===== config.mk =====
export PLATFORM = ihp-sg13g2
export DESIGN_NAME = action_input_flat
export DESIGN_NICKNAME = d
export VERILOG_FILES = /design/src/rtl/action_input_if.sv /design/src/rtl/action_input.sv /design/src/flat_wrapper.sv
export SDC_FILE = /design/constraint.sdc
export NUM_CORES = 1
export LEC_CHECK = 0
export ABC_CLOCK_PERIOD_IN_PS = 930
export BUFFER_PORTS_ARGS = -buffer_cell sg13g2_buf_2
export CAP_MARGIN = 40
export CORE_MARGIN = 18
export CORE_UTILIZATION = 45
export CTS_CLUSTER_SIZE = 7
export DETAILED_ROUTE_END_ITERATION = 12
export PLACE_DENSITY = 0.7
export SYNTH_ARGS = -nofsm -noshare
export SYNTH_HDL_FRONTEND = slang
export SYNTH_SLANG_ARGS = --single-unit
export TNS_END_PERCENT = 100

===== constraint.sdc =====
create_clock -name clk -period 0.93 [get_ports clk]
set_input_delay 0.1395 -clock clk [delete_from_list [all_inputs] [get_ports clk]]
set_output_delay 0.1395 -clock clk [all_outputs]
set_load 0.01 [all_outputs]

===== src/rtl/action_input_if.sv =====
`default_nettype none
// ============================================================================
// Module      : action_input_if
// Description : Bundles the run enable, the raw per-player button vectors and
//               the per-turn action outputs of the action_input stage.
//               master : the button/switch source; it consumes the actions.
//               slave  : the action_input stage itself.
// Ports       : sw         run enable (1 = turn timer advances)
//               plr_1_btn  player 1 raw buttons [0]j [1]k [2]p [3]w [4]mf [5]mb
//               plr_2_btn  player 2 raw buttons, same bit mapping
//               plr_1_act  player 1 action code (valid with act_vld)
//               plr_2_act  player 2 action code (valid with act_vld)
//               act_vld    one-cycle strobe at each turn boundary
// Revision    : 1.0 - initial release
// ============================================================================
interface action_input_if;
  logic       sw;
  logic [5:0] plr_1_btn;
  logic [5:0] plr_2_btn;
  logic [2:0] plr_1_act;
  logic [2:0] plr_2_act;
  logic       act_vld;

  modport master (
    output sw, plr_1_btn, plr_2_btn,
    input  plr_1_act, plr_2_act, act_vld
  );

  modport slave (
    input  sw, plr_1_btn, plr_2_btn,
    output plr_1_act, plr_2_act, act_vld
  );
endinterface
`default_nettype wire


===== src/rtl/action_input.sv =====
`default_nettype none
// ============================================================================
// Module      : action_input
// Description : Upstream input stage for Board. Synchronises and debounces
//               both players' raw button vectors, latches the first press of
//               each player per turn and presents both action codes for one
//               cycle at every turn boundary, qualified by act_vld. Between
//               boundaries both codes read none (000).
// Ports       : clk  single clock, rising edge
//               rst  synchronous reset, active low
//               bus  action_input_if.slave (sw, plr_x_btn in; plr_x_act,
//                    act_vld out)
// Params      : DEBOUNCE_CYCLES (>=2) stable cycles before a level changes
//               TURN_CYCLES     (>=2) clock cycles per turn
// Codes       : none=000 j=001 k=010 p=011 w=100 mf=101 mb=110
// Revision    : 1.0 - initial release
// ============================================================================
module action_input #(
  parameter int DEBOUNCE_CYCLES = 4,
  parameter int TURN_CYCLES     = 8
) (
  input  logic           clk,
  input  logic           rst,
  action_input_if.slave  bus
);

  localparam int NUM_PLR = 2;
  localparam int NUM_BTN = 6;
  localparam int CNT_W   = $clog2(DEBOUNCE_CYCLES);
  localparam int TURN_W  = $clog2(TURN_CYCLES);
  localparam logic [CNT_W-1:0]  DEB_LAST  = CNT_W'(DEBOUNCE_CYCLES - 1);
  localparam logic [TURN_W-1:0] TURN_LAST = TURN_W'(TURN_CYCLES - 1);

  typedef enum logic [0:0] {
    IDLE  = 1'b0,
    ARMED = 1'b1
  } sel_state_t;

  // Lowest set bit wins: bit i maps to code i+1 (j > k > p > w > mf > mb).
  function automatic logic [2:0] prio_code(input logic [NUM_BTN-1:0] v);
    logic [2:0] code;
    code = 3'b000;
    for (int i = NUM_BTN - 1; i >= 0; i--) begin
      if (v[i]) code = 3'(i + 1);
    end
    return code;
  endfunction

  logic [NUM_BTN-1:0] w_btn    [NUM_PLR];
  logic [NUM_BTN-1:0] r_sync   [NUM_PLR];
  logic [NUM_BTN-1:0] r_deb    [NUM_PLR];
  logic [CNT_W-1:0]   r_cnt    [NUM_PLR][NUM_BTN];
  logic [NUM_BTN-1:0] w_press  [NUM_PLR];

  sel_state_t         r_state  [NUM_PLR];
  sel_state_t         w_state_nxt [NUM_PLR];
  logic [2:0]         r_code   [NUM_PLR];
  logic [2:0]         w_code_nxt  [NUM_PLR];

  logic [TURN_W-1:0]  r_turn;
  logic               w_boundary;
  logic [2:0]         r_act    [NUM_PLR];
  logic               r_vld;

  assign w_btn[0] = bus.plr_1_btn;
  assign w_btn[1] = bus.plr_2_btn;

  // --------------------------------------------------------------------------
  // Sync + debounce. The counter only runs while sync and deb disagree, so a
  // single agreeing cycle restarts the stability window.
  // --------------------------------------------------------------------------
  always_ff @(posedge clk) begin
    if (!rst) begin
      for (int p = 0; p < NUM_PLR; p++) begin
        r_sync[p] <= '0;
        r_deb[p]  <= '0;
        for (int b = 0; b < NUM_BTN; b++) begin
          r_cnt[p][b] <= '0;
        end
      end
    end else begin
      for (int p = 0; p < NUM_PLR; p++) begin
        r_sync[p] <= w_btn[p];
        for (int b = 0; b < NUM_BTN; b++) begin
          if (r_sync[p][b] == r_deb[p][b]) begin
            r_cnt[p][b] <= '0;
          end else if (r_cnt[p][b] == DEB_LAST) begin
            r_deb[p][b] <= r_sync[p][b];
            r_cnt[p][b] <= '0;
          end else begin
            r_cnt[p][b] <= r_cnt[p][b] + 1'b1;
          end
        end
      end
    end
  end

  // A press is the edge on which deb is about to flip 0->1.
  always_comb begin
    for (int p = 0; p < NUM_PLR; p++) begin
      w_press[p] = '0;
      for (int b = 0; b < NUM_BTN; b++) begin
        w_press[p][b] = r_sync[p][b] & ~r_deb[p][b] & (r_cnt[p][b] == DEB_LAST);
      end
    end
  end

  // --------------------------------------------------------------------------
  // Turn timer. Holds while sw is low, which also suppresses the boundary.
  // --------------------------------------------------------------------------
  assign w_boundary = bus.sw && (r_turn == TURN_LAST);

  always_ff @(posedge clk) begin
    if (!rst) begin
      r_turn <= '0;
    end else if (bus.sw) begin
      r_turn <= (r_turn == TURN_LAST) ? '0 : r_turn + 1'b1;
    end
  end

  // --------------------------------------------------------------------------
  // Per-player selection FSM.
  // --------------------------------------------------------------------------
  always_ff @(posedge clk) begin
    if (!rst) begin
      for (int p = 0; p < NUM_PLR; p++) begin
        r_state[p] <= IDLE;
        r_code[p]  <= 3'b000;
      end
    end else begin
      for (int p = 0; p < NUM_PLR; p++) begin
        r_state[p] <= w_state_nxt[p];
        r_code[p]  <= w_code_nxt[p];
      end
    end
  end

  always_comb begin
    for (int p = 0; p < NUM_PLR; p++) begin
      w_state_nxt[p] = r_state[p];
      w_code_nxt[p]  = r_code[p];
      if (w_boundary) begin
        // The ending turn consumes the current selection; a press landing on
        // the boundary edge itself arms the selection for the next turn.
        if (|w_press[p]) begin
          w_state_nxt[p] = ARMED;
          w_code_nxt[p]  = prio_code(w_press[p]);
        end else begin
          w_state_nxt[p] = IDLE;
          w_code_nxt[p]  = 3'b000;
        end
      end else if (r_state[p] == IDLE && |w_press[p]) begin
        w_state_nxt[p] = ARMED;
        w_code_nxt[p]  = prio_code(w_press[p]);
      end
    end
  end

  // --------------------------------------------------------------------------
  // Registered outputs: codes are non-zero only in the cycle after a boundary.
  // --------------------------------------------------------------------------
  always_ff @(posedge clk) begin
    if (!rst) begin
      r_vld <= 1'b0;
      for (int p = 0; p < NUM_PLR; p++) begin
        r_act[p] <= 3'b000;
      end
    end else begin
      r_vld <= w_boundary;
      for (int p = 0; p < NUM_PLR; p++) begin
        r_act[p] <= (w_boundary && r_state[p] == ARMED) ? r_code[p] : 3'b000;
      end
    end
  end

  assign bus.plr_1_act = r_act[0];
  assign bus.plr_2_act = r_act[1];
  assign bus.act_vld   = r_vld;

endmodule
`default_nettype wire


===== src/flat_wrapper.sv =====
// flat-port wrapper written by rule: the top's interface ports become plain ports
module action_input_flat 
#(
  parameter int DEBOUNCE_CYCLES = 4,
  parameter int TURN_CYCLES     = 8
)
  (clk, rst, bus_sw, bus_plr_1_btn, bus_plr_2_btn, bus_plr_1_act, bus_plr_2_act, bus_act_vld);
  action_input_if bus_i ();
  input  logic clk;
  input  logic rst;
  input wire logic [$bits(bus_i.sw)-1:0] bus_sw;
  input wire logic [$bits(bus_i.plr_1_btn)-1:0] bus_plr_1_btn;
  input wire logic [$bits(bus_i.plr_2_btn)-1:0] bus_plr_2_btn;
  output wire logic [$bits(bus_i.plr_1_act)-1:0] bus_plr_1_act;
  output wire logic [$bits(bus_i.plr_2_act)-1:0] bus_plr_2_act;
  output wire logic [$bits(bus_i.act_vld)-1:0] bus_act_vld;
  assign bus_i.sw = bus_sw;
  assign bus_i.plr_1_btn = bus_plr_1_btn;
  assign bus_i.plr_2_btn = bus_plr_2_btn;
  assign bus_plr_1_act = bus_i.plr_1_act;
  assign bus_plr_2_act = bus_i.plr_2_act;
  assign bus_act_vld = bus_i.act_vld;
  action_input #(.DEBOUNCE_CYCLES(DEBOUNCE_CYCLES), .TURN_CYCLES(TURN_CYCLES)) u_core (.clk(clk), .rst(rst), .bus(bus_i));
endmodule

===== ihp-sg13g2_excerpts/config.mk =====
# Excerpt of ihp-sg13g2/config.mk
# A value set with ?= is a default, which the design's own settings replace.
export DONT_USE_CELLS += \
sg13g2_lgcp_1 \
sg13g2_sighold \
sg13g2_slgcp_1 \
sg13g2_dfrbp_2
export IO_PLACER_V ?= Metal2
export IO_PLACER_H ?= Metal3
export CORE_MARGIN ?= 17.5
export PLACE_DENSITY ?= 0.65
export MIN_ROUTING_LAYER    ?= Metal2
export MAX_ROUTING_LAYER    ?= Metal5

===== ihp-sg13g2_excerpts/tech.lef =====
# Excerpt of ihp-sg13g2/lef/sg13g2_tech.lef
LAYER Metal2
  TYPE ROUTING ;
  DIRECTION VERTICAL ;
  PITCH 0.48 ;
  WIDTH 0.20 ;
END Metal2
LAYER Metal3
  TYPE ROUTING ;
  DIRECTION HORIZONTAL ;
  PITCH 0.42 ;
  WIDTH 0.20 ;
END Metal3
LAYER Metal4
  TYPE ROUTING ;
  DIRECTION VERTICAL ;
  PITCH 0.48 ;
  WIDTH 0.20 ;
END Metal4
LAYER Metal5
  TYPE ROUTING ;
  DIRECTION HORIZONTAL ;
  PITCH 0.42 ;
  WIDTH 0.20 ;
END Metal5
# Excerpt of ihp-sg13g2/lef/sg13g2_stdcell.lef
SITE CoreSite
  CLASS CORE ;
  SIZE 0.48 BY 3.78 ;
END CoreSite

===== ihp-sg13g2_excerpts/setRC.tcl =====
# Excerpt of ihp-sg13g2/setRC.tcl
# kohm/um and pF/um, for estimates until the routed wires are extracted.
set_layer_rc -layer Metal2 -resistance 2.53519E-03 -capacitance 1.69121E-04
set_layer_rc -layer Metal3 -resistance 1.54329E-03 -capacitance 1.82832E-04
set_layer_rc -layer Metal4 -resistance 6.31424E-04 -capacitance 1.66454E-04
set_layer_rc -layer Metal5 -resistance 6.84051E-04 -capacitance 8.57431E-05
set_wire_rc -signal -resistance 2.07259E-03 -capacitance 1.73072E-04
set_wire_rc -clock -resistance 2.48603E-03 -capacitance 1.44812E-04

===== ihp-sg13g2_excerpts/cells.lib =====
/* Parts of the Liberty data used for synthesis and timing (excerpt, values as in the source).
   Cells: for some kinds of gate, the type with the most instances after synthesis of the first run.
   Some cells of the worst setup path after synthesis of the first run are included. Some of that
   path's arcs have their delay table, with only the index points near the path's slews and loads.
   Of an arc's conditions, only those that set its delay on the path are kept. The other tables are
   samples, cut to their first index points. Other cells, attributes and tables are omitted. */
/* ihp-sg13g2/lib/sg13g2_stdcell_typ_1p20V_25C.lib */
library (sg13g2_stdcell_typ_1p20V_25C) {
  delay_model : table_lookup;
  capacitive_load_unit (1,pf);
  leakage_power_unit : "1pW";
  time_unit : "1ns";
  voltage_unit : "1V";
  nom_temperature : 25;
  nom_voltage : 1.2;
  operating_conditions (sg13g2_stdcell_typ_1p20V_25C) {
    process : 1;
    temperature : 25;
    voltage : 1.2;
  }
  power_lut_template (POWER_7x7ds1) {
    variable_1 : input_transition_time;
    variable_2 : total_output_net_capacitance;
  }
  lu_table_template (TIMING_DELAY_7x7ds1) {
    variable_1 : input_net_transition;
    variable_2 : total_output_net_capacitance;
  }
  power_lut_template (passive_POWER_7x1ds1) {
    variable_1 : input_transition_time;
  }
  cell (sg13g2_a22oi_1) {
    area : 10.8486;
    pin (Y) {
      direction : "output";
      function : "!((A1*A2)+(B1*B2))";
      max_capacitance : 0.3;
      timing () {
        related_pin : "A2";
        timing_sense : negative_unate;
        timing_type : combinational;
        when : "(A1 * B1)";
        cell_fall (TIMING_DELAY_7x7ds1) {
          index_1 ("0.0186, 0.0966");
          index_2 ("0.001, 0.0234, 0.039");
          values ( \
            "0.0483823, 0.143352, 0.207556", \
            "0.0785711, 0.180684, 0.24529" \
          );
        }
      }
    }
    pin (A1) {
      direction : "input";
      capacitance : 0.00310361;
    }
    pin (A2) {
      direction : "input";
      capacitance : 0.00309569;
    }
    pin (B1) {
      direction : "input";
      capacitance : 0.00303787;
    }
    pin (B2) {
      direction : "input";
      capacitance : 0.00301539;
    }
  }
  cell (sg13g2_and2_1) {
    area : 9.072;
    cell_leakage_power : 137.61;
    pin (X) {
      direction : "output";
      function : "(A*B)";
      max_capacitance : 0.3;
      internal_power () {
        related_pin : "B";
        rise_power (POWER_7x7ds1) {
          index_1 ("0.0186, 0.0966");
          index_2 ("0.001, 0.0234, 0.039");
          values ( \
            "0.00794628, 0.00835555, 0.00835794", \
            "0.00769558, 0.00806195, 0.00815991" \
          );
        }
      }
    }
    pin (A) {
      direction : "input";
      capacitance : 0.00254256;
    }
    pin (B) {
      direction : "input";
      capacitance : 0.00253612;
    }
  }
  cell (sg13g2_and4_1) {
    area : 14.5152;
    pin (X) {
      direction : "output";
      function : "(A*B*C*D)";
      max_capacitance : 0.3;
      timing () {
        related_pin : "B";
        timing_sense : positive_unate;
        timing_type : combinational;
        cell_fall (TIMING_DELAY_7x7ds1) {
          index_1 ("0.0186, 0.0966, 0.174");
          index_2 ("0.001, 0.0234");
          values ( \
            "0.069027, 0.126704", \
            "0.106531, 0.165229", \
            "0.131452, 0.191854" \
          );
        }
      }
    }
    pin (A) {
      direction : "input";
      capacitance : 0.00236977;
    }
    pin (B) {
      direction : "input";
      capacitance : 0.00249579;
    }
    pin (C) {
      direction : "input";
      capacitance : 0.00249119;
    }
    pin (D) {
      direction : "input";
      capacitance : 0.00249915;
    }
  }
  cell (sg13g2_dfrbpq_1) {
    area : 48.9888;
    cell_leakage_power : 510.516;
    pin (Q) {
      direction : "output";
      function : "IQ";
      max_capacitance : 0.3;
      timing () {
        related_pin : "CLK";
        timing_sense : non_unate;
        timing_type : rising_edge;
        cell_rise (TIMING_DELAY_7x7ds1) {
          index_1 ("0.0186, 0.0966, 0.174");
          index_2 ("0.001, 0.0234, 0.039");
          values ( \
            "0.156312, 0.221556, 0.264872", \
            "0.193883, 0.259702, 0.303134", \
            "0.219552, 0.28525, 0.328671" \
          );
        }
      }
    }
    pin (CLK) {
      direction : "input";
      capacitance : 0.00276968;
      internal_power () {
        rise_power (passive_POWER_7x1ds1) {
          index_1 ("0.0186, 0.0966");
          values ( \
            "0.0110468, 0.0106605" \
          );
        }
      }
    }
    pin (D) {
      direction : "input";
      capacitance : 0.00141962;
    }
    pin (RESET_B) {
      direction : "input";
      capacitance : 0.00508666;
    }
    ff (IQ,IQN) {
      clear : "RESET_B'";
      clocked_on : "CLK";
      next_state : "D";
    }
  }
  cell (sg13g2_mux2_1) {
    area : 18.144;
    pin (X) {
      direction : "output";
      function : "(!S*A0)+(S*A1)";
      max_capacitance : 0.3;
      timing () {
        related_pin : "S";
        timing_sense : negative_unate;
        timing_type : combinational;
        when : "(A0 * !A1)";
        cell_fall (TIMING_DELAY_7x7ds1) {
          index_1 ("0.0966, 0.174");
          index_2 ("0.001, 0.0234");
          values ( \
            "0.171992, 0.237997", \
            "0.193266, 0.259153" \
          );
        }
      }
    }
    pin (A0) {
      direction : "input";
      capacitance : 0.00278055;
    }
    pin (A1) {
      direction : "input";
      capacitance : 0.00288461;
    }
    pin (S) {
      direction : "input";
      capacitance : 0.00505031;
    }
  }
  cell (sg13g2_nand2_1) {
    area : 7.2576;
    cell_leakage_power : 81.2456;
    pin (Y) {
      direction : "output";
      function : "!(A*B)";
      max_capacitance : 0.3;
    }
    pin (A) {
      direction : "input";
      capacitance : 0.00288593;
    }
    pin (B) {
      direction : "input";
      capacitance : 0.00297812;
    }
  }
  cell (sg13g2_nor2b_1) {
    area : 9.072;
    pin (Y) {
      direction : "output";
      function : "!(A+!B_N)";
      max_capacitance : 0.3;
      timing () {
        related_pin : "B_N";
        timing_sense : positive_unate;
        timing_type : combinational;
        cell_rise (TIMING_DELAY_7x7ds1) {
          index_1 ("0.0186, 0.0966");
          index_2 ("0.001, 0.0234, 0.039");
          values ( \
            "0.0718906, 0.203199, 0.292994", \
            "0.105429, 0.236985, 0.327056" \
          );
        }
      }
    }
    pin (A) {
      direction : "input";
      capacitance : 0.00292348;
    }
    pin (B_N) {
      direction : "input";
      capacitance : 0.00226593;
    }
  }
}

**Use of the excerpt's cells after synthesis of the first run**

Instances and area:

| cell | number | area (µm²) |
|---|---|---|
| dfrbpq_1 | 66 | 3233.3 |
| and2_1 | 40 | 362.9 |
| nand2_1 | 40 | 290.3 |
| nor2b_1 | 9 | 81.6 |
| a22oi_1 | 8 | 86.8 |
| mux2_1 | 4 | 72.6 |
| and4_1 | 2 | 29.0 |
| other types (20) | 138 | 1357.2 |
| total | 307 | 5513.7 |

**Slew, load and delay along the worst setup path after synthesis of the first run**

Ideal clock, no wire load.

- Kind: register -> register
- Clock arrival at the launching flip-flop: 0.0000 ns

Arc by arc:

| cell | pins | transitions | input slew (ns) | load (pF) | cell delay (ns) |
|---|---|---|---|---|---|
| dfrbpq_1 | CLK->Q | rise->rise | 0.0000 | 0.0140 | 0.1852 |
| nor2b_1 | B_N->Y | rise->rise | 0.0672 | 0.0063 | 0.1239 |
| a22oi_1 | A2->Y | rise->fall | 0.0742 | 0.0111 | 0.1152 |
| and4_1 | B->X | fall->fall | 0.0942 | 0.0032 | 0.1110 |
| o21ai_1 | A2->Y | fall->rise | 0.0271 | 0.0102 | 0.1268 |
| mux2_1 | S->X | rise->fall | 0.1368 | 0.0014 | 0.1843 |

- Arrival: 0.8464 ns
- Required time: 0.8081 ns
- Slack: -0.0383 ns

==> metrics, run 1 <==
Critical Setup Path Class=flop to flop; ANT cells=0; relative slew slack=0.924; RSZ-0062 raised after global routing=true; crit path DAT=approximately 1.2 ns; Die H=147 um; Synth Cell Area=around 5500 um2; CP most frequent cell=buf_2; post-layout min period=between 1 and 1.5 ns; Static Leak=323 nW; CTS Sinks=66; vias in the first global route=2615; die width=147 um; Max VDD drop=0.00952 V; startpoint types=flop; io pins=22; CP Capture Type=flop; area delta synth->final=37.7%; number of placement rows=29; clock slew at reported path FFs=0.03 ns; Longest Clk Path Bufs=2; All-Layer GR Usage=0.0605; max-fanout violation count=1; Placed Cells=roughly 470; share of cells above drive strength 1=0.167; XOR/XNOR share of the synthesized area=0.0605; failing checks=fanout limit, setup timing; skew final=around 0.0042 ns; Compound-Gate Fraction of Synth Area=0.0691; WL final=8720 um; Setup Viol. Count Final=10; max cap viols=0; wire per inst=16.7 um; cts bufs inserted=17; largest family of logic cells by synthesized area=simple AND/OR/NAND/NOR gates; crit-path cells=buf_2 > xor2_1 > a22oi_1 > nand4_1 > buf_2 > nand3_1 > o21ai_1; via count=around 2500; outcome=finished with violations; PortBufs=21; ANT nets after route=0; HPWL after DPL=~6500 um; Synth cell types=27; Initial DRC Count=144; CP max-delay cell=dfrbpq_2; Slew Viols, Final=0; cell family with most CP delay=buffers and inverters; H-tree depth=4; CP Buf/Inv Count=2; multiplexer area fraction after synthesis=0.0132; post-synthesis sequential area ratio=0.586; Final period util=1.08; final cell count without fillers=approximately 520; required time worst endpoint=between 1 and 1.5 ns; tap cells=0; worst-margin pin slew=between 0.15 and 0.2 ns; worst setup margin=-0.0754 ns; clock root cell=buf_4; pin count of the biggest net entering global routing=17; CP peak stage delay=0.18 ns; final hold vios=0; DR vias/cell=~4.8; setup_tns=-0.561 ns; syn_area_per_cell=roughly 18 um2; power per standard cell area=837 nW/um2; Post-Synthesis Cells=around 310; Pre-antenna DRT Iters=4; RD Place Congestion=around 0.47; core area=12100 um2; flop and latch count out of synthesis=66; die area=between 20000 and 25000 um2; CP max FO=3; simple-gate share of the synthesized area=0.256; first-pass GRT wire length=14700 um; CTS tree=done; Starting Density=0.456; GRT overflow=0; Worst Hold Class=primary input to flop; fin nets=around 530; Clock Latency Late Sink=approximately 0.33 ns; Final Util=0.627; DRC Markers=0; fmax=a little under 1000 MHz; synth warn=1; initial antenna violation count=0
==> layout make-up <==
class	instances	area [um2]
Fill cell	636	4510
Clock inverter	14	76.2
Clock buffer	17	392
Timing Repair Buffer	125	1120
Sequential cell	66	3260
Tie cell	66	479
Multi-Input combinational cell	229	2240
Inverter	5	29.0
==> cell families after synthesis <==
| logic type | Yosys count |
|---|---|
| AO/OA/AOI/OAI | 39 |
| XOR/XNOR | 23 |
| buffers and inverters | 11 |
| flip-flops | 66 |
| multiplexers | 4 |
| other | 1 |
| AND/OR/NAND/NOR | 163 |
==> cell usage in the layout (no fill, tap or decap), types with 3 or more instances in the layout <==
| cell type | synthesis | routed |
|---|---|---|
| dfrbpq_1 | 66 | 51 |
| buf_2 | 1 | 33 |
| nand2_2 | 0 | 3 |
| buf_4 | 0 | 3 |
| nor2b_1 | 9 | 4 |
| and3_1 | 6 | 6 |
| buf_8 | 0 | 17 |
| xor2_1 | 10 | 10 |
| dfrbpq_2 | 0 | 15 |
| nand4_1 | 8 | 8 |
| tiehi | 1 | 66 |
| mux2_1 | 4 | 4 |
| nand3_1 | 9 | 9 |
| o21ai_1 | 14 | 14 |
| a22oi_1 | 8 | 8 |
| nand2_1 | 40 | 37 |
| inv_1 | 5 | 18 |
| and2_2 | 1 | 6 |
| dlygate4sd3_1 | 0 | 13 |
| nor2_1 | 34 | 34 |
| nor2b_2 | 3 | 8 |
| and2_1 | 40 | 35 |
| buf_1 | 5 | 76 |
| nand2b_1 | 6 | 6 |
| xnor2_1 | 13 | 13 |
| a21oi_1 | 14 | 14 |
==> Yosys cell counts <==
master    count  area, um2
or3_1         2       25.4
nand2b_1      6       54.4
tiehi         1       7.26
a21oi_1      14        127
and2_1       40        363
and3_1        6       76.2
nand4_1       8       87.1
nand3_1       9       81.6
and4_1        2       29.0
buf_1         5       36.3
nor2_2        1       10.9
nor2b_1       9       81.6
mux2_1        4       72.6
nor2b_2       3       38.1
xor2_1       10        145
a21o_1        2       25.4
xnor2_1      13        189
inv_1         5       27.2
a221oi_1      1       14.5
nor2_1       34        247
nand2_1      40        290
and2_2        1       10.9
buf_2         1       9.07
o21ai_1      14        127
nor3_1        2       18.1
a22oi_1       8       86.8
dfrbpq_1     66       3230
==> registers in the layout, indices dropped and copies added (netlist names) <==
name	cells
u_core.bus.act_vld	1
u_core.r_act	6
u_core.r_cnt	24
u_core.r_code	6
u_core.r_deb	12
u_core.r_state	2
u_core.r_sync	12
u_core.r_turn	3
==> layer usage <==
layer | vias to the layer above | part of all wire | routed length (um) | global-route usage
Metal2 | 1067 | 0.56 | 4910 | 0.159
Metal5 | - | 0 | 0 | 0
Metal1 | 1429 | - | - | -
Metal4 | 0 | 0.019 | 169 | 0.00130
Metal3 | 32 | 0.42 | 3640 | 0.0902
==> power breakdown <==
group	internal, mW	total (mW)	switching [mW]
clock network	1.34	2.15	0.810
registers	3.92	3.94	0.0247
logic	0.133	0.265	0.131
total	5.39	6.36	0.966
==> final timing paths <==
kind / depth (start not counted) / slack, ns / startpoint / to
worst min register to register: 1 / 0.27 / u_core.r_code[0][1]$_SDFFE_PN0P_ / u_core.r_act[0][1]$_SDFF_PN0_
worst max register to register: 7 / -0.08 / u_core.r_sync[0][2]$_SDFF_PN0_ / u_core.r_deb[0][2]$_SDFFCE_PN0P_
worst max-delay path: 7 / -0.08 / u_core.r_sync[0][2]$_SDFF_PN0_ / u_core.r_deb[0][2]$_SDFFCE_PN0P_
worst min-delay path: 3 / 0.03 / rst / u_core.r_cnt[0][8]$_SDFF_PN0_
==> stage by stage <==
stage / area [um2] / setup WS, ns / hold WS (ns) / power [mW]
finish: 7590 / -0.0754 / 0.0263 / 6.36
CTS: 7510 / -0.0725 / 0.00659 / 6.40
detailed placement: 6780 / -0.116 / 0.260 / 4.19
global route: 7590 / -0.207 / 0.0118 / 6.59
floorplan: 6010 / -0.0183 / 0.231 / 4.09
global placement: 6780 / -0.105 / 0.260 / 4.18
==> worst register-to-register path, stage by stage, from the launching register on <==
cell and delay, ns:
dfrbpq_2 0.18, buf_2 0.08, xor2_1 0.11, a22oi_1 0.12, nand4_1 0.17, buf_2 0.13, nand3_1 0.04, o21ai_1 0.05
==> timing repair <==
item,in CTS,in global routing
gates resized for setup,9,14
hold endpoints to repair,12,1
setup buffers,7,7
hold buffers,12,1
setup endpoints to repair,15,20
pin swaps,15,20
Note: power is estimated with default switching activity, not from simulation.
==> run 2, diff against run 1 <==
- CORE_UTILIZATION: 45 -> 53
- PLACE_DENSITY: 0.7 -> 0.8
==> run 2 against run 1 <==
Against the previous run: the run still ends with fanout limit, setup timing unresolved; flip-flop and latch count stayed put; non-clock buffer count rose by 2; die area down 12%; clock power about the same; highest routed layer is now Metal5.
==> metrics, run 2 (synthesized netlist as in run 1, its figures left out) <==
Die H=between 100 and 150 um; pre-CTS WS=-0.0892 ns; skew final=around 0.0043 ns; first-pass GRT wire length=~15000 um; commonest non-fill, non-tap cells in the layout=80 x buf_1, 66 x tiehi, 47 x dfrbpq_1, 37 x and2_1, 35 x nand2_1; Metal3 Routed Length=approximately 3400 um; HPWL after DPL=between 6000 and 7000 um; Final period util=1.08; CTS tree=done; max-fanout violation count=1; via count=between 2000 and 3000; Hold Path Stages=3; DR WL Metal4=around 330 um; core area=about 10000 um2; Longest Clk Path Bufs=2; Starting Density=0.551; register area=roughly 3300 um2; RD Place Congestion=around 0.46; Initial DRC Count=138; post-layout min period=a little over 1 ns; RSZ-0062 raised after global routing=true; FF-to-FF Start=u_core.r_sync[0][3]$_SDFF_PN0_; clock root cell=buf_4; Sw Pwr=between 0.9 and 1 mW; Logic pwr share=0.042; final cell count without fillers=approximately 520; most common cell after layout, fill and taps aside=buf_1; initial antenna violation count=0; Biggest register=u_core.r_cnt; cts bufs inserted=17; clock power share=0.338; crit path DAT=1.22 ns; share of cells above drive strength 1=0.174; outcome=finished with violations; GRT overflow=0; # fillers=around 430; WL Metal2=5550 um; DR vias/cell=4.89; max cap viols=0; io pins=22; PortBufs=21; Max VDD drop=between 0.01 and 0.015 V; worst-margin pin slew=0.192 ns; vias in the first global route=around 2500; area delta synth->final=37.9%; Int Pwr=5.39 mW; Largest register FFs=24; die area=19000 um2; WL final=9230 um; Clock Latency Late Sink=around 0.33 ns; Setup Viol. Count Final=10; Placed Cells=463; final hold vios=0; ANT cells=0; power per standard cell area=about 840 nW/um2; failing checks=fanout limit, setup timing; startpoint types=flop; Worst Setup EP=u_core.r_code[0][1]$_SDFFE_PN0P_; die width=roughly 140 um; pin count of the biggest net entering global routing=17; area of the multi-input gates=about 2200 um2; FF-to-FF setup slack=-0.08 ns; All-Layer GR Usage=0.0686; CTS Sinks=66; relative slew slack=0.923; reg2reg end=u_core.r_code[0][1]$_SDFFE_PN0P_; CP Capture Type=flop; Crit. Startpoint=u_core.r_sync[0][3]$_SDFF_PN0_; CP max FO=4; fin nets=around 530; largest registers=u_core.r_cnt x24, u_core.r_deb x12, u_core.r_sync x12; Critical Setup Path Class=flop to flop; tap cells=0; ANT nets after route=0; worst setup margin=-0.0777 ns; H-tree depth=4; clock slew at reported path FFs=approximately 0.030 ns; sequential share of power=0.621; Worst Hold Class=primary input to flop; cell depth of the worst flop-to-flop path=5; Net Sw Frac=0.152; DRC Markers=0; total power=roughly 6.4 mW; required time worst endpoint=about 1.1 ns; Slew Viols, Final=0; setup_tns=-0.474 ns; Static Leak=199 nW; Pre-antenna DRT Iters=4; fmax=between 900 and 1000 MHz; Hold WS=0.0145 ns; wire per inst=between 15 and 20 um; number of placement rows=26
-- run 2: cell types whose count changed in the layout (fill, tap and decap cells not counted), sizes merged --
cell / previous run / this run
dlygate4sd3: 13 / 12
buf: 129 / 132
-- run 2: worst min path at each step --
stage	from	endpoint	slack [ns]
finish	bus_sw	u_core.r_turn[0]$_SDFFE_PN0P_	0.01
global route	bus_sw	u_core.r_turn[0]$_SDFFE_PN0P_	0.004
CTS	bus_sw	u_core.r_turn[0]$_SDFFE_PN0P_	0.005
global placement	u_core.r_code[0][1]$_SDFFE_PN0P_	u_core.r_act[0][1]$_SDFF_PN0_	0.26
detailed placement	u_core.r_code[0][0]$_SDFFE_PN0P_	u_core.r_act[0][0]$_SDFF_PN0_	0.26
floorplan	bus_plr_1_btn[3]	u_core.r_sync[0][3]$_SDFF_PN0_	0.23
-- run 2: layout make-up --
type	count	share of cell area
flip-flops and latches	66	0.430
multi-input cells	229	0.295
repair buffers	127	0.147
tie cells	66	0.0630
clock buffers	17	0.0515
clock inverters	14	0.0100
inverters	5	0.00382
-- run 2: what timing repair did --
item,4_1_cts,5_1_grt
resized for setup,9,20
setup endpoints to repair,13,22
pin swaps,13,24
hold buffers,12,0
endpoints found under the hold margin,12,0
setup buffers,9,12
-- run 2: metrics by stage --
step	util	cell area (um2)
6_report	0.760	7600
3_3_place_gp	0.675	6750
2_1_floorplan	-	6010
4_1_cts	0.750	7500
3_5_place_dp	0.675	6750
5_1_grt	0.760	7600
-- run 2: routing by layer --
layer | vias to the layer above | GRT usage | share of wire
Metal1 | 1433 | - | -
Metal2 | 1049 | 0.195 | 0.60
Metal3 | 74 | 0.0931 | 0.36
Metal4 | 6 | 0 | 0.036
Metal5 | - | 0 | 0.00054
-- run 2: power by group through the flow --
stage,registers [mW],clock network [mW],logic [mW]
2_1_floorplan,3.98,0,0.118
3_3_place_gp,3.97,0,0.202
3_5_place_dp,3.97,0,0.210
4_1_cts,3.94,2.19,0.251
5_1_grt,3.95,2.32,0.298
6_report,3.95,2.15,0.267
-- run 2: critical path, cell delays in order (launching register included) --
cell,delay (ns)
dfrbpq_2,0.19
nor2b_2,0.11
a22oi_1,0.11
and4_1,0.12
o21ai_1,0.16
mux2_1,0.20
